## config.mk

```make
export PLATFORM = ihp-sg13g2
export DESIGN_NAME = ym3012_rx
export DESIGN_NICKNAME = d
export VERILOG_FILES = /design/src/rtl/ym3012_pkg.sv /design/src/rtl/fp_to_lin.sv /design/src/rtl/ym3012_rx.sv
export SDC_FILE = /design/constraint.sdc
export NUM_CORES = 1
export LEC_CHECK = 0
export BUFFER_PORTS_ARGS = -buffer_cell sg13g2_buf_4
export CAP_MARGIN = 20
export CELL_PAD_IN_SITES_DETAIL_PLACEMENT = 2
export CELL_PAD_IN_SITES_GLOBAL_PLACEMENT = 2
export CORE_MARGIN = 20
export CORE_UTILIZATION = 40
export CTS_BUF_LIST = sg13g2_buf_4 sg13g2_buf_8 sg13g2_buf_16
export DETAILED_ROUTE_END_ITERATION = 10
export GPL_TIMING_DRIVEN = 1
export PLACE_DENSITY = 0.91
export SLEW_MARGIN = 20
export SYNTH_ARGS = -nofsm -noshare
export SYNTH_HDL_FRONTEND = slang
export SYNTH_SLANG_ARGS = --single-unit
```

## constraint.sdc

```tcl
create_clock -name CLK -period 1.2 [get_ports CLK]
set_clock_uncertainty 0.1 [all_clocks]
set_input_delay 0.12 -clock CLK [delete_from_list [all_inputs] [get_ports CLK]]
set_output_delay 0.12 -clock CLK [all_outputs]
set_load 0.01 [all_outputs]
```

## src/rtl/ym3012_pkg.sv

```systemverilog
// ym3012_pkg: shared constants and the float word layout for the YM3012-side
// receiver. The float word is {exp, mant}, taken from SR[15:3] of the serial
// shift register; SR[2:0] carry no information.
package ym3012_pkg;

  localparam int unsigned MANT_W        = 10;
  localparam int unsigned EXP_W         = 3;
  localparam int unsigned WORD_LSB_SKIP = 3;
  localparam int unsigned FLOAT_W       = MANT_W + EXP_W;
  localparam int unsigned SR_W          = WORD_LSB_SKIP + FLOAT_W;
  localparam int unsigned LIN_W         = 16;

  typedef struct packed {
    logic [EXP_W-1:0]  exp;
    logic [MANT_W-1:0] mant;
  } fp_word_t;

endpackage

```

## src/rtl/fp_to_lin.sv

```systemverilog
// fp_to_lin: combinational 13-bit float to 16-bit signed linear converter.
//   word : {exp[2:0], mant[9:0]}, mant is two's complement
//   lin  : 0 when exp == 0, else sign_extend(mant) << (exp - 1)
// Range is -32768..+32704, so no saturation is required.
module fp_to_lin
  import ym3012_pkg::*;
(
  input  fp_word_t          word,
  output logic [LIN_W-1:0]  lin
);

  logic [LIN_W-1:0] mant_ext;

  always_comb begin
    mant_ext = {{(LIN_W-MANT_W){word.mant[MANT_W-1]}}, word.mant};
    lin      = '0;
    if (word.exp != '0) begin
      lin = mant_ext << (word.exp - 1'b1);
    end
  end

endmodule

```

## src/rtl/ym3012_rx.sv

```systemverilog
// ym3012_rx: receiver for the k053260 DAC serial stream, sampled in CLK.
//   CLK        system clock
//   nRES       synchronous active-low reset
//   SY         serial bit clock (CLK/2); a rising SY edge is a bit tick
//   SH1/SH2    left/right word latch, falling edge seen on a bit tick
//   SO         serial data, LSB first
//   L/R        signed linear samples, updated one CLK after a latch tick
//   L_VALID/R_VALID  one-CLK update strobes
//   FRAME_ERR  one-CLK strobe: latch seen with bit count != FRAME_BITS
module ym3012_rx
  import ym3012_pkg::*;
#(
  parameter int unsigned FRAME_BITS = 16,
  parameter int unsigned OUT_W      = 16
) (
  input  logic             CLK,
  input  logic             nRES,
  input  logic             SY,
  input  logic             SH1,
  input  logic             SH2,
  input  logic             SO,
  output logic [OUT_W-1:0] L,
  output logic [OUT_W-1:0] R,
  output logic             L_VALID,
  output logic             R_VALID,
  output logic             FRAME_ERR
);

  localparam logic [4:0] CNT_MAX   = 5'd31;
  localparam logic [4:0] FRAME_CNT = 5'(FRAME_BITS);

  // Only SR[15:3] are ever observed, so SR[2:0] are not stored; the bits
  // simply fall off the end of the register instead.
  logic [SR_W-1:WORD_LSB_SKIP] sr;
  logic                        sy_q;
  logic [4:0]                  bit_cnt;
  logic                        sh1_t;
  logic                        sh2_t;

  logic             tick;
  logic             latch1;
  logic             latch2;
  logic [LIN_W-1:0] lin;

  assign tick   = ~sy_q & SY;
  assign latch1 = tick & sh1_t & ~SH1;
  assign latch2 = tick & sh2_t & ~SH2;

  // Both channels latch from the same shift register, so one converter
  // serves both; it sees SR before the current tick's shift.
  fp_to_lin u_conv (
    .word (fp_word_t'(sr)),
    .lin  (lin)
  );

  always_ff @(posedge CLK) begin
    if (!nRES) begin
      sy_q      <= 1'b1;
      sr        <= '0;
      bit_cnt   <= '0;
      sh1_t     <= 1'b0;
      sh2_t     <= 1'b0;
      L         <= '0;
      R         <= '0;
      L_VALID   <= 1'b0;
      R_VALID   <= 1'b0;
      FRAME_ERR <= 1'b0;
    end else begin
      sy_q      <= SY;
      L_VALID   <= latch1;
      R_VALID   <= latch2;
      FRAME_ERR <= (latch1 | latch2) && (bit_cnt != FRAME_CNT);
      if (latch1) begin
        L <= lin;
      end
      if (latch2) begin
        R <= lin;
      end
      if (tick) begin
        sr    <= {SO, sr[SR_W-1:WORD_LSB_SKIP+1]};
        sh1_t <= SH1;
        sh2_t <= SH2;
        // The latch tick's own bit belongs to the next frame.
        if (latch1 | latch2) begin
          bit_cnt <= 5'd1;
        end else if (bit_cnt != CNT_MAX) begin
          bit_cnt <= bit_cnt + 5'd1;
        end
      end
    end
  end

endmodule

```

==> flow_summary.yaml, run 1 <==
critical_path:
  reg2reg_depth: 5
  crit_family: "flip-flops"
  endpoint_kind: "flip-flop"
  worstPathArrival_ps: 1130
  crit_path_max_incr_delay_ps: 230
  crit_chain: "buf_2 -> nor2b_1 -> nor2b_1 -> mux4_1 -> o21ai_1"
  worstSetupPathDepth: 5
  r2r_start: "sr[15]"
  crit_type: "flip-flop to flip-flop"
  reg2reg_slack_ps: 70
  startpoint_type: "flip-flop"
  r2r-end: "R[9]"
  critPathMaxFanout: 8
  cpMaxStageDelayCell: "dfrbpq_2"
  cp_num_buf_inv: 1
  crit_top_cell: "nor2b_1"
  critPathRequiredTime_ps: 1200
synthesis:
  synth_seq_cells: 56
  ys_warn_count: 1
  synth_compound_area_share_pct: 10.1
  ys.flop_type: "dfrbpq_1"
  yosysSeqAreaShare_pct: 50.5
  synth_largest_area_cell: "dfrbpq_1"
  synth_comb_area_leader: "simple AND/OR/NAND/NOR gates"
  yosys-top-cells-count: "56 x dfrbpq_1, 33 x o21ai_1, 27 x and2_1, 26 x mux2_1, 22 x nand3_1"
  synth_cells: 292
  yosys.area_share.simple_pct: 19.8
  yosysMostFrequentCell: "dfrbpq_1"
  synthXorXnorAreaFrac_pct: 0
  yosys.cell_types.count: 32
  syn_area_um2: 5440
  synth_area_per_cell_um2: 18.6
  yosysTopAreaCellShare_pct: 50.5
  synth_mux_area_share_pct: 12.9
  ys_top_cells_by_area: "dfrbpq_1 50%, mux2_1 8.7%, o21ai_1 5.5%"
cts:
  cts_buffer_depth: 2
  tritoncts: "done"
  clk_latency_ps: 240
  cts_buffers: 9
  cts_sinks: 56
  root_buffer: "buf_4"
  cts_setup_buffers: 0
  clkTransAtPathRegs_ps: 50
  cts_max_level: 3
sta:
  drv_fanout: 0
  min_period_ps: 1130
  finalSetupViolCount: 0
  maxSlewHeadroom_pct: 92.1
  rsz0062_at_grt: "no"
  period_share_pct: 94.2
  fmax_mhz: 884
  tightest_slew_ps: 199
  fin_setup_tns_ps: 0
  finalHoldViolations: 0
  holdWs_ps: 27.8
  slew_violations: 0
cells_and_area:
  area_growth_syn_to_layout_pct: 22.2
  nNetsFinal: 426
  final_layout_size_suffix_gt1_share_pct: 18.2
  diodes: 0
placed_design:
  io_buffers: 40
  place_congestion: 0.459
  dp_hpwl_um: 9110
routing:
  finalWirelength_um: 11600
  antenna_left: 0
  dr.pass1.iters: 4
  vias_per_cell: 5.75
  drc: 0
  drt_iter0_drc: 72
  wl_per_cell_um: 27.7
  vias: 2402
flow_run:
  maxCapViolCount: 0
floorplanning:
  die_area_um2: 24500
  ios: 41
  start_util_pct: 41.3
  die_h_um: 157
  die_x_um: 157
  rows: 30
  tap_cells: 0
  core_um2: 13200
global_route:
  grt_max_degree: 9
  antenna_found_initial: 0
  grt_usage_pct: 6.58
  grt_pass1_vias: 2618
  grt_pass1_wl_um: 18100
  grt_overflow: 0
power_and_ir_drop:
  power_density_nw_per_um2: 500
  ir_drop_mv: 7.68
  p_leak_nw: 436
hold_path:
  hold_depth: 4
  min_to: "sr[15]"
  min_from: "SO"
  hold_class: "input pin to flip-flop"
run_status:
  status: "finished, final reports clean"
-- cell type report --
class	instances	area (µm²)
timing repair buffer	83	974
multi-input combinational	203	2320
tie	56	406
fill	823	6530
sequential	56	2750
clock buffer	9	131
inverter	11	61.7
-- worst register-to-register path, delay by kind of cell (launching register included) --
kind	cells	stage delay (ps)
multiplexers	1	210
flip-flops	1	230
AND/OR/NAND/NOR	2	190
AO/OA/AOI/OAI	1	120
buffers and inverters	1	140
-- through the flow --
stage / setup WS [ps] / power, mW / std cells / utilization (%) / instance area [µm²]
final: 69.3 / 3.32 / 418 / 50.4 / 6640
after global placement: 77.2 / 2.67 / 407 / 49.1 / 6460
after detailed placement: 23.3 / 2.67 / 407 / 49.1 / 6460
after CTS: 20.0 / 3.34 / 418 / 50.3 / 6630
after global routing: 2.84 / 3.41 / 418 / 50.4 / 6640
after floorplan: 241 / 2.64 / 347 / - / 5840
-- cell families (layout without fill, tap and decap cells) --
logic type,count (synthesis),in the layout
AOI/OAI and AO/OA,58,58
buffers and inverters,32,103
DFF,56,56
muxes,32,32
other,1,56
and+or+nand+nor,113,113
-- state kept, by name (all words and copies together) (netlist names) --
name	flops
sy_q	1
R_VALID	1
R	16
sh2_t	1
FRAME_ERR	1
bit_cnt	5
sr	13
L	16
sh1_t	1
L_VALID	1
-- layer usage --
layer	part of all wire, %	vias to the layer above	wire [µm]	track usage, %
Metal3	39	31	4540	8.99
Metal2	60	1093	6910	18.5
Metal1	-	1278	-	-
Metal4	1.1	0	125	0
Metal5	0	-	0	0
-- layout by cell type (no fill, tap or decap), drive strengths merged, types with 12 or more instances in the layout --
| master | count |
|---|---|
| o21ai | 33 |
| a21oi | 18 |
| nand3 | 22 |
| mux2 | 26 |
| nor2b | 12 |
| dfrbpq | 56 |
| buf | 90 |
| tiehi | 56 |
| nand2 | 13 |
| and2 | 29 |
-- worst max path at each step --
stage | to | slack [ps] | startpoint
2_1_floorplan | R[7] | 240 | sr[14]
3_3_place_gp | L[13] | 80 | SY
3_5_place_dp | L[6] | 20 | SY
4_1_cts | R[12] | 20 | sr[14]
5_1_grt | R[9] | 3 | sr[15]
6_report | R[9] | 70 | sr[15]
-- report_power, final --
part	internal [mW]	switching, mW	total [mW]
Combinational	0.0493	0.0692	0.119
Clock	0.277	0.402	0.680
Sequential	2.52	0.00530	2.53
Total	2.85	0.476	3.32
-- what timing repair did --
item                                    4_1_cts  5_1_grt
resized for setup                             0        6
endpoints found under the setup margin        0       19
hold buffers                                  2        0
hold endpoints to repair                      3        0
No activity file was read; power rests on OpenSTA's default activity.
==> run 2: changes to the inputs <==
--- a/config.mk
+++ b/config.mk
@@ -9,6 +9,7 @@
 export CAP_MARGIN = 20
 export CELL_PAD_IN_SITES_DETAIL_PLACEMENT = 2
 export CELL_PAD_IN_SITES_GLOBAL_PLACEMENT = 2
+export CORE_ASPECT_RATIO = 0.5
 export CORE_MARGIN = 20
 export CORE_UTILIZATION = 40
 export CTS_BUF_LIST = sg13g2_buf_4 sg13g2_buf_8 sg13g2_buf_16
==> run 2 against run 1 <==
Effect of this change:
- final cell count grew 0.48%
- hold slack gained 36 ps
- register-to-register slack lost 70 ps
- non-clock buffer count grew 2
- global-route usage grew 0.26 points
- combinational power grew 7%
- wire length grew 16%
- worst setup slack lost 67 ps
- flip-flop and latch count is the same
==> flow_summary.yaml, run 2 (same netlist as run 1, synthesis figures left out) <==
sta:
  finalSetupViolCount: 0
  maxSlewHeadroom_pct: 91.3
  tightest_slew_ps: 217
  holdWs_ps: 63.3
  min_period_ps: 1200
  drv_fanout: 0
  period_share_pct: 99.9
  fin_setup_tns_ps: 0
  fmax_mhz: 835
  finalHoldViolations: 0
  slew_violations: 0
routing:
  antenna_left: 0
  drt_iter0_drc: 92
  metal4_length_um: 149
  drc: 0
  metal3_wirelength_um: 5650
  metal2_length_um: 7650
  finalWirelength_um: 13500
  dr.max_layer_used: "Metal4"
  dr.pass1.iters: 4
  vias: 2528
  wl_per_cell_um: 32.0
  vias_per_cell: 6.02
critical_path:
  r2r-end: "R[4]"
  cpMaxStageDelayCell: "dfrbpq_2"
  worstPathArrival_ps: 1160
  crit_type: "flip-flop to flip-flop"
  timing.critical_path.to: "R[4]"
  r2r_start: "sr[15]"
  critPathMaxFanout: 5
  reg2reg_depth: 5
  reg2reg_slack_ps: 2
  endpoint_kind: "flip-flop"
  cp-startpoint: "sr[15]"
  critPathRequiredTime_ps: 1160
  crit_chain: "buf_1 -> mux2_1 -> a22oi_1 -> a21o_1 -> o21ai_1"
  crit_path_max_incr_delay_ps: 230
  startpoint_type: "flip-flop"
power_and_ir_drop:
  power_density_nw_per_um2: 540
  ir_drop_mv: 5.43
  design_power_total_mw: 3.66
  p_leak_nw: 424
cells_and_area:
  nNetsFinal: 428
  final_core_util_pct: 51.8
  final_common_cell: "tiehi"
  n_fill_cell: 820
  area_growth_syn_to_layout_pct: 24.6
  final_cell_mix: "56 x tiehi, 53 x dfrbpq_1, 43 x buf_4, 33 x o21ai_1, 29 x buf_1"
  stdcell_count: 420
  diodes: 0
  final_layout_size_suffix_gt1_share_pct: 18.3
  largest_registers: "L: 16 flops, R: 16 flops, sr: 13 flops"
placed_design:
  place_congestion: 0.479
  place_inst: 404
  io_buffers: 40
  dp_hpwl_um: 9940
global_route:
  grt_overflow: 0
  grt_max_degree: 9
  antenna_found_initial: 0
  grt_pass1_vias: 2702
  grt_pass1_wl_um: 19600
  grt_usage_pct: 6.85
cts:
  cts_sinks: 56
  cts_buffer_depth: 2
  tritoncts: "done"
  clkTransAtPathRegs_ps: 30
  root_buffer: "buf_8"
  clk_latency_ps: 180
  cts_max_level: 3
  cts_buffers: 9
hold_path:
  hold_class: "input pin to flip-flop"
floorplanning:
  start_util_pct: 41.6
  ios: 41
  core_um2: 13100
  die_h_um: 122
  die_area_um2: 25100
  die_x_um: 205
  tap_cells: 0
  rows: 21
flow_run:
  maxCapViolCount: 0
run_status:
  status: "finished, final reports clean"
==> run 2: timing repair <==
item / CTS / global route
hold endpoints to repair: 1 / 0
resized for setup: 4 / 6
pin swaps: 0 / 2
setup endpoints to repair: 12 / 19
hold buffers: 1 / 0
setup buffers: 0 / 7
==> run 2: cell type report <==
class / count / area (µm²) / area share, %
sequential: 56 / 2750 / 40.6
timing repair buffer: 85 / 1020 / 15.0
multi-input combinational: 203 / 2320 / 34.3
tie: 56 / 406 / 6.00
inverter: 11 / 65.3 / 0.964
clock buffer: 9 / 212 / 3.13
==> run 2: worst max-delay path, delay by kind of cell, from the launching register on <==
kind | cells | cell delay [ps]
mux | 1 | 190
buf+inv | 1 | 140
flops | 1 | 230
compound gates | 3 | 420
==> run 2: report_power, final <==
| group | total, mW | internal (mW) | switching [mW] |
|---|---|---|---|
| Sequential | 2.54 | 2.53 | 0.00540 |
| Combinational | 0.127 | 0.0508 | 0.0759 |
| Clock | 0.994 | 0.552 | 0.442 |
| Total | 3.66 | 3.14 | 0.523 |
==> run 2: metal layers <==
layer	global-route usage [%]	vias up
Metal1	-	1279
Metal2	17.4	1224
Metal3	10.7	25
Metal4	0	0
Metal5	0	-
==> run 2: metrics by stage <==
stage	instance area, µm²	setup slack (ps)
4_1_cts	6720	15.2
6_report	6770	1.79
3_5_place_dp	6480	-63.5
5_1_grt	6770	-24.5
3_3_place_gp	6480	50.5
2_1_floorplan	5840	241
==> run 2: worst min-delay path by stage <==
stage | from | endpoint | slack [ps] | depth (start not counted)
3_5_place_dp | SY | sy_q | 190 | 2
2_1_floorplan | SY | sy_q | 120 | 1
6_report | nRES | L_VALID | 60 | 3
3_3_place_gp | L[12] | L[12] | 180 | 2
4_1_cts | nRES | L_VALID | 60 | 3
5_1_grt | nRES | L_VALID | 70 | 3
==> run 3: changes to the inputs <==
--- a/config.mk
+++ b/config.mk
@@ -11,12 +11,13 @@
 export CELL_PAD_IN_SITES_GLOBAL_PLACEMENT = 2
 export CORE_ASPECT_RATIO = 0.5
 export CORE_MARGIN = 20
-export CORE_UTILIZATION = 40
+export CORE_UTILIZATION = 39
 export CTS_BUF_LIST = sg13g2_buf_4 sg13g2_buf_8 sg13g2_buf_16
 export DETAILED_ROUTE_END_ITERATION = 10
 export GPL_TIMING_DRIVEN = 1
-export PLACE_DENSITY = 0.91
+export PLACE_DENSITY = 0.92
 export SLEW_MARGIN = 20
 export SYNTH_ARGS = -nofsm -noshare
 export SYNTH_HDL_FRONTEND = slang
+export SYNTH_HIERARCHICAL = 1
 export SYNTH_SLANG_ARGS = --single-unit
==> run 3 against run 2 <==
Effect of this change:
- the run now ends with setup timing unresolved
- hold slack lost 37 ps
- synthesized area grew 2.7%
- sequential share of layout area shrank 4.3 points
- global-route usage grew 3.7 points
- core utilization grew 4.6 points
- flip-flop and latch count is the same
- non-clock buffer count grew 47
- clock-buffer cell count is the same
- final cell count grew 22%
- die area grew 3.9%
- total power grew 4.3%
- critical endpoint unchanged
- largest cell class unchanged
- largest power group unchanged
- highest routed layer is now Metal5
==> flow_summary.yaml, run 3 <==
cts:
  cts_sinks: 56
  clkTransAtPathRegs_ps: 40
  cts_buffers: 9
  cts_buffer_depth: 2
  root_buffer: "buf_8"
  cts_max_level: 3
  clk_latency_ps: 190
  tritoncts: "done"
routing:
  vias_per_cell: 7.20
  vias: 3677
  drc: 0
  wl_per_cell_um: 44.6
  antenna_left: 0
  finalWirelength_um: 22800
  dr.pass1.iters: 4
  drt_iter0_drc: 298
floorplanning:
  start_util_pct: 41.6
  die_x_um: 209
  core_um2: 13400
  die_area_um2: 26100
  tap_cells: 0
  rows: 21
  ios: 41
  die_h_um: 125
synthesis:
  syn_area_um2: 5580
  synth_cells: 342
  yosysSeqAreaShare_pct: 49.2
  yosysMostFrequentCell: "a21oi_1"
  yosysTopAreaCellShare_pct: 49.2
  synth_seq_cells: 56
  ys_top_cells_by_area: "dfrbpq_1 49%, a21oi_1 9.9%, nand2_1 7.4%"
  yosys-top-cells-count: "61 x a21oi_1, 57 x nand2_1, 56 x dfrbpq_1, 35 x nand3_1, 14 x o21ai_1"
  synth_area_per_cell_um2: 16.3
  yosys.cell_types.count: 32
  ys_warn_count: 4
  synth_largest_area_cell: "dfrbpq_1"
  ys.flop_type: "dfrbpq_1"
power_and_ir_drop:
  net-switching-power_uw: 670
  pwr-share-comb_pct: 4.9
  p_leak_nw: 411
  pwr-share-clk_pct: 28.7
  seq_power_share_pct: 66.4
  ir_drop_mv: 9.52
  swShare_pct: 17.6
  power.internal_mw: 3.15
  design_power_total_mw: 3.82
  power_density_nw_per_um2: 504
critical_path:
  crit_path_max_incr_delay_ps: 240
  critPathRequiredTime_ps: 1160
  critPathMaxFanout: 8
  crit_type: "flip-flop to flip-flop"
  cp_num_buf_inv: 3
  reg2reg_slack_ps: -220
  startpoint_type: "flip-flop"
  worstPathArrival_ps: 1380
  endpoint_kind: "flip-flop"
  cpMaxStageDelayCell: "dfrbpq_2"
  crit_chain: "buf_8 -> buf_16 -> nor2b_2 -> buf_2 -> a221oi_1 -> a21oi_2 -> nand3_1 -> a21oi_1"
  crit_family: "compound AO/OA/AOI/OAI gates"
cells_and_area:
  final_cell_mix: "56 x tiehi, 56 x nand2_1, 56 x buf_1, 53 x dfrbpq_1, 49 x a21oi_1"
  nNetsFinal: 519
  fin_area_um2: 7570
  n_fill_cell: 806
  area_growth_syn_to_layout_pct: 35.7
  largest_registers: "L: 16 flops, R: 16 flops, sr: 13 flops"
  diodes: 0
  final_layout_size_suffix_gt1_share_pct: 25.8
sta:
  rsz0062_at_grt: "yes"
  drv_fanout: 0
  slew_violations: 0
  fin_setup_tns_ps: -3740
  min_period_ps: 1420
  finalHoldViolations: 0
  finalSetupViolCount: 30
  fmax_mhz: 703
  fin_ws_ps: -223
  tightest_slew_ps: 288
  period_share_pct: 119
  maxSlewHeadroom_pct: 88.5
global_route:
  grt_use_metal4_pct: 0.932
  grt_max_degree: 9
  busiest_layer: "Metal2"
  grt_usage_pct: 10.6
  use_metal3_pct: 14.2
  grt_overflow: 0
  antenna_found_initial: 0
  grt_util_metal2_pct: 29.2
  grt_pass1_wl_um: 30100
  grt_pass1_vias: 3506
flow_run:
  maxCapViolCount: 0
placed_design:
  placed_area_um2: 6820
  io_buffers: 40
  dp_hpwl_um: 12200
  place_congestion: 0.516
run_status:
  status: "complete, but fails checks"
  violations: "setup timing"
hold_path:
  hold_class: "input pin to flip-flop"
==> run 3: cell count changes after synthesis, moves of 5 or more <==
cell and delta:
nand3_1 +13, o21ai_1 -19, and2_1 -21, mux2_1 -14, nand3b_1 -6, nand2_2 +7
a21oi_1 +43, nand2_1 +48, buf_2 +6, mux4_1 -5
==> run 3: kinds of logic (layout without fill, tap and decap cells) <==
group | Yosys count | after routing | share of synthesized area, %
muxes | 13 | 13 | 4.58
and+or+nand+nor | 150 | 150 | 23.3
AOI/OAI and AO/OA | 89 | 89 | 15.2
DFF | 56 | 56 | 49.2
other | 1 | 56 | 0.130
buffers and inverters | 33 | 147 | 7.54
==> run 3: timing repair <==
| action | in CTS | in global routing |
|---|---|---|
| endpoints found under the setup margin | 31 | 31 |
| setup buffers | 10 | 11 |
| gates resized for setup | 33 | 27 |
| cloned | 0 | 0 |
| endpoints found under the hold margin | 1 | 1 |
| hold buffers | 1 | 1 |
| pin swaps | 13 | 18 |
==> run 3: path summary, 6_finish.rpt <==
check | startpoint | end | cells past startpoint
max | sr[14] | R[4] | 8
min | SH1 | sh1_t | 3
max reg2reg | sr[14] | R[4] | 8
min reg2reg | R[7] | R[7] | 2
==> run 3: tightest hold or removal path, stage by stage <==
cell     delay (ps)
buf_4            60
nand2_1          40
a21oi_1          60
==> run 3: stage by stage <==
stage / hold slack (ps) / instances / worst slack (ps) / utilization, %
final: 26.4 / 511 / -223 / 56.5
after global routing: 11.3 / 511 / -295 / 56.5
after CTS: 1.66 / 499 / -95.6 / 54.6
after detailed placement: 194 / 480 / -319 / 50.9
after global placement: 185 / 479 / -22.5 / 50.8
after floorplan: 93.3 / 397 / 81.6 / -
==> run 3: power groups by stage <==
stage	Clock, mW	Combinational, mW	Sequential [mW]
after floorplan	0	0.0859	2.56
after global placement	0	0.128	2.56
after CTS	1.04	0.149	2.54
final	1.10	0.186	2.53
after global routing	1.16	0.196	2.53
after detailed placement	0	0.136	2.56
==> run 3: area by class of cell <==
type	count	area, µm²	area share [%]
clock buffer	9	212	2.80
inverter	6	36.3	0.479
multi-input combinational	252	2550	33.7
sequential	56	2750	36.3
tie	56	406	5.37
timing repair buffer	132	1620	21.4
==> run 3: routing by layer <==
metal	wire length, µm	share of wire (%)
Metal2	11600	51
Metal3	9030	40
Metal4	2200	9.6
Metal5	9	0.039
